`src/rtl/pmod_keypad_scanner.sv`:
```
// 4x4 matrix keypad scanner for a PMOD port: row strobing, column synchronisation,
// full-frame debounce and a one-entry valid/ready holding register for press events.
module pmod_keypad_scanner #(
    parameter int unsigned SCAN_DIV       = 1200,
    parameter int unsigned DEBOUNCE_SCANS = 8
) (
    input  logic       clk,
    input  logic       reset_i,
    output logic [3:0] row_o,
    input  logic [3:0] col_i,
    output logic [3:0] key_code_o,
    output logic       key_valid_o,
    input  logic       key_ready_i,
    output logic       pressed_o,
    output logic       overflow_o
);

    localparam int unsigned CntW = $clog2(SCAN_DIV);
    localparam int unsigned StW  = $clog2(DEBOUNCE_SCANS + 1);

    logic [3:0]      col_s1_q, col_s2_q;
    logic [1:0]      row_idx_q;
    logic [CntW-1:0] cnt_q;
    logic [15:0]     frame_q, prev_q, deb_q;
    logic [StW-1:0]  stable_q;
    logic [3:0]      code_q;
    logic            valid_q, pressed_q, overflow_q;

    logic            sample, frame_done, commit, press_event, xfer;
    logic [15:0]     snap_d;
    logic [3:0]      snap_idx;

    assign sample     = (cnt_q == CntW'(SCAN_DIV - 1));
    assign frame_done = sample && (row_idx_q == 2'd3);
    assign xfer       = valid_q && key_ready_i;

    // Snapshot including the row being latched this cycle, so frame completion sees all 16 keys.
    always_comb begin
        snap_d = frame_q;
        if (sample) begin
            snap_d[{row_idx_q, 2'b00} +: 4] = ~col_s2_q;
        end
    end

    always_comb begin
        snap_idx = 4'd0;
        for (int unsigned i = 0; i < 16; i++) begin
            if (snap_d[i]) begin
                snap_idx = i[3:0];
            end
        end
    end

    assign commit      = frame_done && (snap_d == prev_q) && (stable_q == StW'(DEBOUNCE_SCANS - 1));
    assign press_event = commit && (deb_q == 16'd0) && $onehot(snap_d);

    always_ff @(posedge clk) begin
        if (reset_i) begin
            col_s1_q   <= 4'hF;
            col_s2_q   <= 4'hF;
            row_idx_q  <= 2'd0;
            cnt_q      <= '0;
            frame_q    <= 16'd0;
            prev_q     <= 16'd0;
            deb_q      <= 16'd0;
            stable_q   <= '0;
            code_q     <= 4'd0;
            valid_q    <= 1'b0;
            pressed_q  <= 1'b0;
            overflow_q <= 1'b0;
        end else begin
            col_s1_q <= col_i;
            col_s2_q <= col_s1_q;

            if (sample) begin
                frame_q   <= snap_d;
                row_idx_q <= row_idx_q + 2'd1;
                cnt_q     <= '0;
            end else begin
                cnt_q <= cnt_q + 1'b1;
            end

            if (frame_done) begin
                if (snap_d != prev_q) begin
                    prev_q   <= snap_d;
                    stable_q <= '0;
                end else if (stable_q < StW'(DEBOUNCE_SCANS)) begin
                    stable_q <= stable_q + 1'b1;
                end
            end

            if (commit) begin
                deb_q     <= snap_d;
                pressed_q <= (snap_d != 16'd0);
            end

            // A transfer frees the slot in the same cycle, so a coincident event is not lost.
            if (press_event) begin
                if (valid_q && !key_ready_i) begin
                    overflow_q <= 1'b1;
                end else begin
                    code_q  <= snap_idx;
                    valid_q <= 1'b1;
                end
            end else if (xfer) begin
                valid_q <= 1'b0;
            end
        end
    end

    assign row_o       = ~(4'b0001 << row_idx_q);
    assign key_code_o  = code_q;
    assign key_valid_o = valid_q;
    assign pressed_o   = pressed_q;
    assign overflow_o  = overflow_q;

endmodule
```
`config.mk`:
```
export PLATFORM = asap7
export DESIGN_NAME = pmod_keypad_scanner
export DESIGN_NICKNAME = d
export VERILOG_FILES = /design/src/rtl/pmod_keypad_scanner.sv
export SDC_FILE = /design/constraint.sdc
export NUM_CORES = 1
export LEC_CHECK = 0
export BUFFER_PORTS_ARGS = -buffer_cell BUFx2_ASAP7_75t_R
export CAP_MARGIN = 20
export CORE_MARGIN = 1
export CORE_UTILIZATION = 65
export CORNER = TC
export CTS_CLUSTER_DIAMETER = 40
export CTS_CLUSTER_SIZE = 16
export DETAILED_ROUTE_END_ITERATION = 10
export PLACE_DENSITY = 0.91
export SYNTH_ARGS = -nofsm -noshare
export SYNTH_HDL_FRONTEND = slang
export SYNTH_SLANG_ARGS = --single-unit
export TNS_END_PERCENT = 5
```
`constraint.sdc`:
```
# times in ps, capacitances in fF
create_clock -name clk -period 1010 [get_ports clk]
set_input_delay 252.5 -clock clk [delete_from_list [all_inputs] [get_ports clk]]
set_output_delay 252.5 -clock clk [all_outputs]
set_load 0.5 [all_outputs]
```
==> run_results.csv, run 1 <==
group,metric,value,unit
run_status,outcome,"finished clean",
yosys,synth-seq-cells,80,
clock_tree,worst_skew_pair.late_latency,70,ps
timing,holdWs,44.2,ps
power,pwr-share-clk,0.356,
timing,setup_viol_count_final,0,
power,leakagePower,72.2,nW
die,number_of_placed_i_o_pins,18,
detailed_routing,detail_route.drc_violations,0,
layout,insertedDiodeCount,0,
timing,setup_tns,0,ps
timing,timing_hold_violations_final,0,
placement,numPortBuffers,17,
global_route,vias_in_the_first_global_route,4053,
yosys,synth_fp_nets,501,
clock_tree,cts-resized-gates,0,
global_route,grt_first_pass_wirelength,1.89,mm
layout,most_used_cells_in_the_layout_excluding_fill_and_tap_cells,"80 x DFFHQNx1_ASAP7_75t_R, 51 x NAND2x1_ASAP7_75t_R, 46 x INVx1_ASAP7_75t_R",
detailed_routing,drt.antenna.violating_nets,0,
layout,fillCellCount,454,
clock_tree,cts_inserted_buffers,9,
yosys,cell_area_synth,64.2,um^2
flow_run,maxCapViolations,0,
setup_path,worst_setup_path_start_kind,"register",
yosys,avgSynthCellArea,0.130,um^2
die,effective_utilization_at_floorplan,0.668,
clock_tree,clkTransAtPathRegs,40,ps
clock_tree,tritoncts,"built",
die,placement_rows,36,
timing,max-slew-margin-rel,0.594,
layout,num-nets-final,506,
layout,multi_input_comb_area,36.7,um^2
clock_tree,htreeDepth,3,
yosys,synthesis.instances,492,
die,dieWidth,11.9,um
setup_path,required,1067,ps
power,power.density_cell_area,2260,nW/um^2
yosys,share_of_the_synthesized_area_in_the_top_cell_type,0.364,
setup_path,crit_path_end_kind,"register",
power,p_seq_frac,0.621,
clock_tree,cts_buffer_depth,2,
layout,regArea,23.3,um^2
setup_path,critical_path_peak_fanout,7,
power,finalPower,0.000152,W
yosys,netlist-cell-type-count,33,
power,switching_share,0.249,
timing,finalCritPeriodShare,0.661,
global_route,grt_start_max_net_pins,54,
clock_tree,cts.root.buffer_cell,"BUFx2_ASAP7_75t_R",
timing,rsz0062_at_grt,"no",
placement,postPlaceCellArea,65.6,um^2
layout,area_delta_synth_final,4.66,%
setup_path,criticalPathCategory,"register to register",
die,placeableCoreArea,96.1,um^2
placement,gp_congestion,0.632,
detailed_routing,post_drt_wl_per_cell,2.02,um
placement,dpl_wire_length,863,um
hold_path,min_path_type,"register to register",
yosys,ys.warnings.count,1,
clock_tree,post_cts.repair.setup_buffers,0,
power,power.switching,0.0000379,W
detailed_routing,drt_first_iter_violations,156,
yosys,yosysSeqAreaShare,0.364,
detailed_routing,via_per_inst,7.74,
setup_path,critical_path_arrival,725,ps
layout,share_of_layout_cells_above_drive_strength_1,0.343,
layout,final_common_cell,"DFFHQNx1_ASAP7_75t_R",
power,power_frac_comb,0.023,
clock_tree,cts_hold_buffers,0,
die,die_h,11.9,um
detailed_routing,route.vias.total,4443,
yosys,synth_top_cells_by_area,"DFFHQNx1_ASAP7_75t_R 36%, XNOR2x2_ASAP7_75t_R 7.5%, OA211x2_ASAP7_75t_R 7.3%, NAND2x1_ASAP7_75t_R 7.0%, AND2x2_ASAP7_75t_R 4.2%",
power,vdd_ir_drop_max,1.39,mV
detailed_routing,detail_route.first_pass.iterations,4,
clock_tree,cts.sinks,80,
power,cellInternalPower,0.000114,W
timing,worst_margin_slew,130,ps
die,dieArea,142,um^2
global_route,grt-ovfl-total,0,
timing,fin_worst_skew,7.53,ps
timing,period_needed,668,ps
timing,timing.final.max_slew_violations,0,
detailed_routing,drt_wl_total,1.16,mm
global_route,global_route.usage.total,0.105,
yosys,yosysTopAreaCell,"DFFHQNx1_ASAP7_75t_R",
layout,post-route-cell-area,67.1,um^2
timing,fmax,1500,MHz
-- layer usage --
metal	vias to the layer above	part of all wire	global-route usage	wire length [um]
M1	1736	-	-	-
M2	2371	0.35	0.234	402
M3	298	0.52	0.217	597
M4	36	0.11	0.0316	131
M5	2	0.022	0.0277	26
M6	0	0	0	0
M7	-	0	0	0
-- logic make-up after synthesis --
kind of cell	Yosys count	synth area share
AO/OA/AOI/OAI	102	0.176
buffers and inverters	72	0.0645
XOR/XNOR	36	0.0905
adder cells (fa/ha/maj)	4	0.0105
AND/OR/NAND/NOR	198	0.295
flip-flops	80	0.364
-- registers in the layout, summed over array words and instances, names as in the netlist, 2 cells and up --
register,cells
row_idx_q,2
key_code_o,4
deb_q,16
stable_q,4
prev_q,16
cnt_q,11
col_s1_q,4
col_s2_q,4
frame_q,16
-- power by group through the flow --
stage	registers [W]	clock network (W)	logic, W
after detailed placement	0.0000987	0	0.00000356
after floorplan	0.0000985	0	0.00000347
after global routing	0.0000944	0.0000574	0.00000376
after CTS	0.0000944	0.0000545	0.00000357
after global placement	0.0000987	0	0.00000350
final	0.0000944	0.0000541	0.00000355
-- final timing paths --
check | startpoint | endpoint | slack (ps) | cells past startpoint
setup / recovery | cnt_q[0]$_SDFF_PP0_ | key_code_o[0]$_SDFFE_PP0P_ | 342 | 14
hold / removal | col_s1_q[2]$_SDFF_PP1_ | col_s2_q[2]$_SDFF_PP1_ | 44 | 1
setup reg to reg | cnt_q[0]$_SDFF_PP0_ | key_code_o[0]$_SDFFE_PP0P_ | 342 | 14
hold reg to reg | col_s1_q[2]$_SDFF_PP1_ | col_s2_q[2]$_SDFF_PP1_ | 44 | 1
-- Yosys cell counts --
cell / n
MAJx2_ASAP7_75t_R: 2
AND5x1_ASAP7_75t_R: 20
BUFx3_ASAP7_75t_R: 1
NOR3x1_ASAP7_75t_R: 3
AO21x1_ASAP7_75t_R: 23
AND2x2_ASAP7_75t_R: 31
AND2x4_ASAP7_75t_R: 1
NAND3x1_ASAP7_75t_R: 2
AO32x1_ASAP7_75t_R: 1
NOR2x1_ASAP7_75t_R: 9
OAI22x1_ASAP7_75t_R: 1
BUFx6f_ASAP7_75t_R: 3
NAND2x1_ASAP7_75t_R: 51
XOR2x2_ASAP7_75t_R: 4
AOI21x1_ASAP7_75t_R: 12
AND4x1_ASAP7_75t_R: 13
XNOR2x1_ASAP7_75t_R: 2
XNOR2x2_ASAP7_75t_R: 30
OR4x1_ASAP7_75t_R: 16
OA21x2_ASAP7_75t_R: 14
OR3x1_ASAP7_75t_R: 17
OA22x2_ASAP7_75t_R: 1
BUFx2_ASAP7_75t_R: 22
OAI21x1_ASAP7_75t_R: 7
OR5x1_ASAP7_75t_R: 5
INVx1_ASAP7_75t_R: 46
FAx1_ASAP7_75t_R: 2
AND3x1_ASAP7_75t_R: 19
OR2x2_ASAP7_75t_R: 11
OA31x2_ASAP7_75t_R: 2
OA211x2_ASAP7_75t_R: 40
AO221x1_ASAP7_75t_R: 1
DFFHQNx1_ASAP7_75t_R: 80
-- critical path: stages, from the launching register on --
cell,delay [ps]
DFFHQNx1_ASAP7_75t_R,81
OR4x1_ASAP7_75t_R,62
OR4x1_ASAP7_75t_R,59
AO21x1_ASAP7_75t_R,42
INVx1_ASAP7_75t_R,22
FAx1_ASAP7_75t_R,69
FAx1_ASAP7_75t_R,43
AND5x1_ASAP7_75t_R,49
AND3x1_ASAP7_75t_R,26
AND5x1_ASAP7_75t_R,42
AND5x1_ASAP7_75t_R,43
OA31x2_ASAP7_75t_R,29
AND5x1_ASAP7_75t_R,41
AO21x1_ASAP7_75t_R,20
OA211x2_ASAP7_75t_R,26
-- final cells by class --
| class | count | area share |
|---|---|---|
| Inverter | 46 | 0.0300 |
| Multi-Input combinational cell | 340 | 0.546 |
| Clock buffer | 12 | 0.0163 |
| Sequential cell | 80 | 0.347 |
| Clock inverter | 4 | 0.00630 |
| Timing Repair Buffer | 20 | 0.0224 |
| Tap cell | 72 | 0.0313 |
-- stage by stage --
step	util	std cells	setup WS, ps
2_1_floorplan	-	492	386
3_3_place_gp	0.683	558	362
3_5_place_dp	0.683	558	352
4_1_cts	0.699	574	347
5_1_grt	0.699	574	318
6_report	0.699	574	342
No activity file was read; power rests on OpenSTA's default activity.
==> run 2, diff against run 1 <==
CORE_UTILIZATION = 62   (was 65)
PLACE_DENSITY = 0.88   (was 0.91)
clock period = 650 ps   (was 1010 ps; I/O delays follow)
==> run 2 against run 1 <==
Net effect: non-clock buffer count rose by 18; critical path type unchanged; largest cell class unchanged; clock power up 130%; cell count up 3.5%; cell area is 4.3% higher.
==> run_results.csv, run 2 (synthesized netlist as in run 1, its figures left out) <==
group,metric,value,unit
run_status,outcome,"finished clean",
die,die_h,12.2,um
detailed_routing,m2Wirelength,444,um
placement,postPlaceCellArea,66.8,um^2
setup_path,r2r_slack,14,ps
die,effective_utilization_at_floorplan,0.636,
clock_tree,clkTransAtPathRegs,43,ps
timing,rsz0062_at_grt,"no",
clock_tree,cts_inserted_buffers,9,
global_route,grt_start_max_net_pins,39,
layout,postLayoutCoreUtil,0.694,
layout,post-route-cell-area,70.0,um^2
setup_path,critical_path_arrival,693,ps
timing,timing.final.max_slew_violations,0,
placement,dp_worst_setup_slack,-1.95,ps
timing,fin_worst_skew,7.47,ps
power,power.density_cell_area,3950,nW/um^2
layout,insertedDiodeCount,0,
hold_path,timing.hold.worst.start,"col_s1_q[1]$_SDFF_PP1_",
layout,area_delta_synth_final,9.18,%
setup_path,critical_path_start,"cnt_q[7]$_SDFF_PP0_",
detailed_routing,via_per_inst,7.76,
setup_path,critical_path_peak_fanout,6,
clock_tree,tritoncts,"built",
setup_path,criticalPathCategory,"register to register",
setup_path,worstPathBufferInverterCount,1,
detailed_routing,wl_m4,126,um
global_route,vias_in_the_first_global_route,4241,
setup_path,slowest_stage_delay_cp,77,ps
setup_path,crit_path_end_kind,"register",
detailed_routing,m3_length,632,um
die,dieWidth,12.2,um
setup_path,required,706,ps
layout,multi_input_comb_area,36.7,um^2
die,placement_rows,37,
clock_tree,cts_buffer_depth,2,
detailed_routing,detail_route.drc_violations,0,
setup_path,timing.reg2reg.worst_path_depth,14,
detailed_routing,drt.antenna.violating_nets,0,
timing,setup_viol_count_final,0,
layout,num-nets-final,524,
setup_path,critical-path-top-delay-family,"simple AND/OR/NAND/NOR gates",
die,number_of_placed_i_o_pins,18,
detailed_routing,route.vias.total,4611,
timing,worst_margin_slew,169,ps
placement,gp_congestion,0.592,
layout,top_regs,"deb_q: 16 flops, frame_q: 16 flops, prev_q: 16 flops",
global_route,global_route.usage.total,0.102,
detailed_routing,drt_first_iter_violations,143,
setup_path,worst_setup_path_start_kind,"register",
layout,fillCellCount,474,
power,finalPower,0.000276,W
clock_tree,worst_skew_pair.late_latency,70,ps
timing,finalCritPeriodShare,0.979,
flow_run,maxCapViolations,0,
setup_path,most_common_cell_type_on_the_critical_path,"AND5x1_ASAP7_75t_R",
detailed_routing,post_drt_wl_per_cell,2.06,um
placement,numPortBuffers,17,
layout,share_of_layout_cells_above_drive_strength_1,0.365,
timing,timing_hold_violations_final,0,
timing,max-slew-margin-rel,0.473,
timing,period_needed,636,ps
global_route,grt_first_pass_wirelength,1.98,mm
detailed_routing,drt_wl_total,1.22,mm
timing,fmax,1570,MHz
setup_path,worst_r2r_startpoint,"cnt_q[7]$_SDFF_PP0_",
setup_path,critical_path.slowest_cell,"DFFHQNx1_ASAP7_75t_R",
clock_tree,cts.sinks,80,
power,vdd_ir_drop_max,2.07,mV
layout,regArea,23.3,um^2
hold_path,min_delay_path_depth,1,
clock_tree,cts.root.buffer_cell,"BUFx2_ASAP7_75t_R",
die,dieArea,148,um^2
setup_path,crit_path_cell_trace,"OR3x1 -> OR4x1 -> AOI21x1 -> INVx1 -> FAx1 -> FAx1 -> AND5x1 -> AND3x1 -> AND5x1 -> AND5x1 -> OA31x2 -> AND5x1 -> AO21x1 -> OA211x2",
layout,most_used_cells_in_the_layout_excluding_fill_and_tap_cells,"80 x DFFHQNx1_ASAP7_75t_R, 51 x NAND2x1_ASAP7_75t_R, 46 x INVx1_ASAP7_75t_R",
timing,finalWorstSetupSlack,13.5,ps
timing,holdWs,44.4,ps
global_route,grt-ovfl-total,0,
setup_path,critical_path_cell_count,14,
hold_path,min_path_type,"register to register",
clock_tree,htreeDepth,3,
layout,final_common_cell,"DFFHQNx1_ASAP7_75t_R",
detailed_routing,detail_route.first_pass.iterations,4,
power,leakagePower,77.6,nW
placement,dpl_wire_length,903,um
die,placeableCoreArea,101,um^2
==> run 2: cell types whose count changed in the layout (fill, tap and decap cells not counted) <==
| cell | change |
|---|---|
| BUFx4f_ASAP7_75t_R | -1 |
| INVx6_ASAP7_75t_R | -1 |
| BUFx6f_ASAP7_75t_R | +2 |
| BUFx3_ASAP7_75t_R | +16 |
| CKINVDCx6p67_ASAP7_75t_R | +1 |
| INVx3_ASAP7_75t_R | -1 |
| BUFx10_ASAP7_75t_R | -1 |
| BUFx24_ASAP7_75t_R | +3 |
==> run 2: path summary, 6_finish.rpt <==
path                                      to
setup / recovery  key_code_o[0]$_SDFFE_PP0P_
hold / removal        col_s2_q[1]$_SDFF_PP1_
setup reg to reg  key_code_o[0]$_SDFFE_PP0P_
hold reg to reg       col_s2_q[1]$_SDFF_PP1_
==> run 2: area by class of cell <==
type,instances,share of cell area
clock inverter,3,0.00833
tap,74,0.0308
inverter,46,0.0287
timing repair buffer,38,0.0456
clock buffer,13,0.0298
sequential,80,0.333
multi-input combinational,340,0.524
==> run 2: through the flow <==
stage / std cells / setup TNS [ps]
after global routing: 594 / 0
after CTS: 590 / 0
after floorplan: 492 / 0
after global placement: 571 / 0
after detailed placement: 571 / -1.95
final: 594 / 0
==> run 2: metal layers <==
metal,global-route usage,up-vias
M1,-,1773
M2,0.227,2501
M3,0.219,310
M4,0.0249,25
M5,0.0235,2
M6,0,0
M7,0,-
==> run 2: what timing repair did <==
item / in CTS / in global routing
endpoints found under the setup margin: 1 / 1
gates resized for setup: 0 / 0
setup buffers: 3 / 4
pin swaps: 1 / 2
hold buffers: 0 / 0
==> run 2: where the power goes <==
group / total, W / switching [W] / internal, W
Combinational: 0.00000707 / 0.00000401 / 0.00000300
Sequential: 0.000146 / 0.000000913 / 0.000145
Clock: 0.000123 / 0.0000572 / 0.0000659
Total: 0.000276 / 0.0000622 / 0.000214
==> run 3, diff against run 2 <==
CORE_UTILIZATION = 60   (was 62)
PLACE_DENSITY = 0.86   (was 0.88)
==> run 3 against run 2 <==
Net effect: via count fell by 3.1%; combinational power fell by 7.4%; power fell by 5.2%; sequential power barely moved; cell area fell by 1.0%; largest power group unchanged.
==> run_results.csv, run 3 (synthesized netlist as in run 1, its figures left out) <==
group,metric,value,unit
detailed_routing,via_per_inst,7.55,
detailed_routing,route.vias.total,4467,
layout,postLayoutCoreUtil,0.655,
detailed_routing,m3_length,633,um
setup_path,slowest_stage_delay_cp,72,ps
global_route,grt_first_pass_wirelength,1.92,mm
setup_path,required,705,ps
setup_path,critical_path.slowest_cell,"DFFHQNx1_ASAP7_75t_R",
timing,fmax,1570,MHz
flow_run,maxCapViolations,0,
setup_path,critical-path-top-delay-family,"simple AND/OR/NAND/NOR gates",
detailed_routing,drt.antenna.violating_nets,0,
power,power.density_cell_area,3780,nW/um^2
timing,setup_viol_count_final,0,
power,vdd_ir_drop_max,2.79,mV
timing,worst_margin_slew,177,ps
placement,dpl.cell_count,574,
power,p_seq_frac,0.558,
setup_path,most_common_cell_type_on_the_critical_path,"AND5x1_ASAP7_75t_R",
layout,top_regs,"deb_q: 16 flops, frame_q: 16 flops, prev_q: 16 flops",
power,power.switching,0.0000590,W
detailed_routing,detail_route.first_pass.iterations,4,
placement,dpl_wire_length,892,um
detailed_routing,drt_first_iter_violations,154,
detailed_routing,wl_m4,117,um
layout,num-nets-final,520,
placement,dp_worst_setup_slack,8.86,ps
clock_tree,worst_skew_pair.late_latency,70,ps
detailed_routing,detail_route.drc_violations,0,
layout,most_used_cells_in_the_layout_excluding_fill_and_tap_cells,"80 x DFFHQNx1_ASAP7_75t_R, 51 x NAND2x1_ASAP7_75t_R, 46 x INVx1_ASAP7_75t_R",
setup_path,critical_path_arrival,692,ps
power,cellInternalPower,0.000203,W
power,leakagePower,76.2,nW
layout,final_common_cell,"DFFHQNx1_ASAP7_75t_R",
detailed_routing,post_drt_wl_per_cell,2.01,um
setup_path,criticalPathCategory,"register to register",
die,dieArea,152,um^2
power,pwr-share-clk,0.417,
clock_tree,clkTransAtPathRegs,43,ps
detailed_routing,m2Wirelength,421,um
setup_path,worstPathBufferInverterCount,2,
setup_path,crit_path_end_kind,"register",
clock_tree,cts_hold_buffers,0,
timing,timing_hold_violations_final,0,
run_status,outcome,"finished clean",
clock_tree,cts.root.buffer_cell,"BUFx2_ASAP7_75t_R",
die,placement_rows,38,
power,power_frac_comb,0.025,
timing,timing.final.max_slew_violations,0,
die,die_h,12.3,um
timing,fin_worst_skew,7.53,ps
clock_tree,cts_inserted_buffers,9,
clock_tree,cts_buffer_depth,2,
clock_tree,tritoncts,"built",
placement,gp_congestion,0.589,
layout,insertedDiodeCount,0,
timing,period_needed,638,ps
setup_path,critical_path_peak_fanout,8,
detailed_routing,drt_wl_total,1.19,mm
global_route,grt-ovfl-total,0,
setup_path,worst_setup_path_start_kind,"register",
layout,area_delta_synth_final,8.07,%
layout,final_cells,592,
clock_tree,cts.sinks,80,
setup_path,crit_path_cell_trace,"INVx1 -> AND3x1 -> BUFx3 -> AND5x1 -> AOI21x1 -> XNOR2x2 -> XNOR2x2 -> FAx1 -> AND5x1 -> AND3x1 -> AND5x1 -> AND5x1 -> OA31x2 -> AND5x1 -> AO21x1 -> OA211x2",
global_route,global_route.usage.total,0.0988,
clock_tree,post_cts.repair.setup_buffers,0,
die,dieWidth,12.3,um
layout,share_of_layout_cells_above_drive_strength_1,0.360,
global_route,vias_in_the_first_global_route,4038,
power,switching_share,0.225,
die,number_of_placed_i_o_pins,18,
timing,finalCritPeriodShare,0.981,
die,effective_utilization_at_floorplan,0.606,
placement,numPortBuffers,17,
timing,holdWs,40.5,ps
timing,finalWorstSetupSlack,12.4,ps
timing,max-slew-margin-rel,0.446,
clock_tree,htreeDepth,3,
global_route,grt_start_max_net_pins,36,
clock_tree,cts-resized-gates,0,
timing,setup_tns,0,ps
die,placeableCoreArea,106,um^2
hold_path,min_path_type,"register to register",
[run 3: through the flow]
step	power (W)	cell area [um^2]
finish	0.000262	69.3
global route	0.000267	69.3
CTS	0.000263	69.2
detailed placement	0.000159	66.8
global placement	0.000159	66.8
floorplan	0.000158	64.2
[run 3: path summary, 6_finish.rpt]
kind              slack, ps                   start                         end  cells past startpoint
setup / recovery         12     cnt_q[5]$_SDFF_PP0_  key_code_o[0]$_SDFFE_PP0P_                     16
hold / removal           40  col_s1_q[1]$_SDFF_PP1_      col_s2_q[1]$_SDFF_PP1_                      1
setup reg to reg         12     cnt_q[5]$_SDFF_PP0_  key_code_o[0]$_SDFFE_PP0P_                     16
hold reg to reg          40  col_s1_q[1]$_SDFF_PP1_      col_s2_q[1]$_SDFF_PP1_                      1
[run 3: per-layer routing]
layer	vias to the layer above	global-route usage	part of all wire
M3	282	0.214	0.53
M4	24	0.0288	0.098
M1	1763	-	-
M2	2398	0.216	0.35
M6	0	0	0
M5	0	0.0194	0.013
M7	-	0	0
[run 3: area by class of cell]
class | count | area (um^2)
fill | 509 | 36.5
sequential | 80 | 23.3
tap | 76 | 2.22
timing repair buffer | 34 | 2.78
inverter | 46 | 2.01
clock buffer | 13 | 1.81
multi-input combinational | 340 | 36.7
clock inverter | 3 | 0.496
[run 3: worst register-to-register path: cells and delay by family, from the launching register on]
family	cells	stage delay, ps
adders and majority gates	1	28
DFF	1	72
AOI/OAI and AO/OA	4	98
buffers and inverters	2	54
xor gates and xnor gates	2	74
and+or+nand+nor	7	296
[run 3: power groups by stage]
stage | registers [W] | logic [W] | clock network [W]
after detailed placement | 0.000153 | 0.00000655 | 0
after global placement | 0.000153 | 0.00000643 | 0
after global routing | 0.000146 | 0.00000688 | 0.000114
after CTS | 0.000146 | 0.00000658 | 0.000110
final | 0.000146 | 0.00000655 | 0.000109
after floorplan | 0.000153 | 0.00000536 | 0
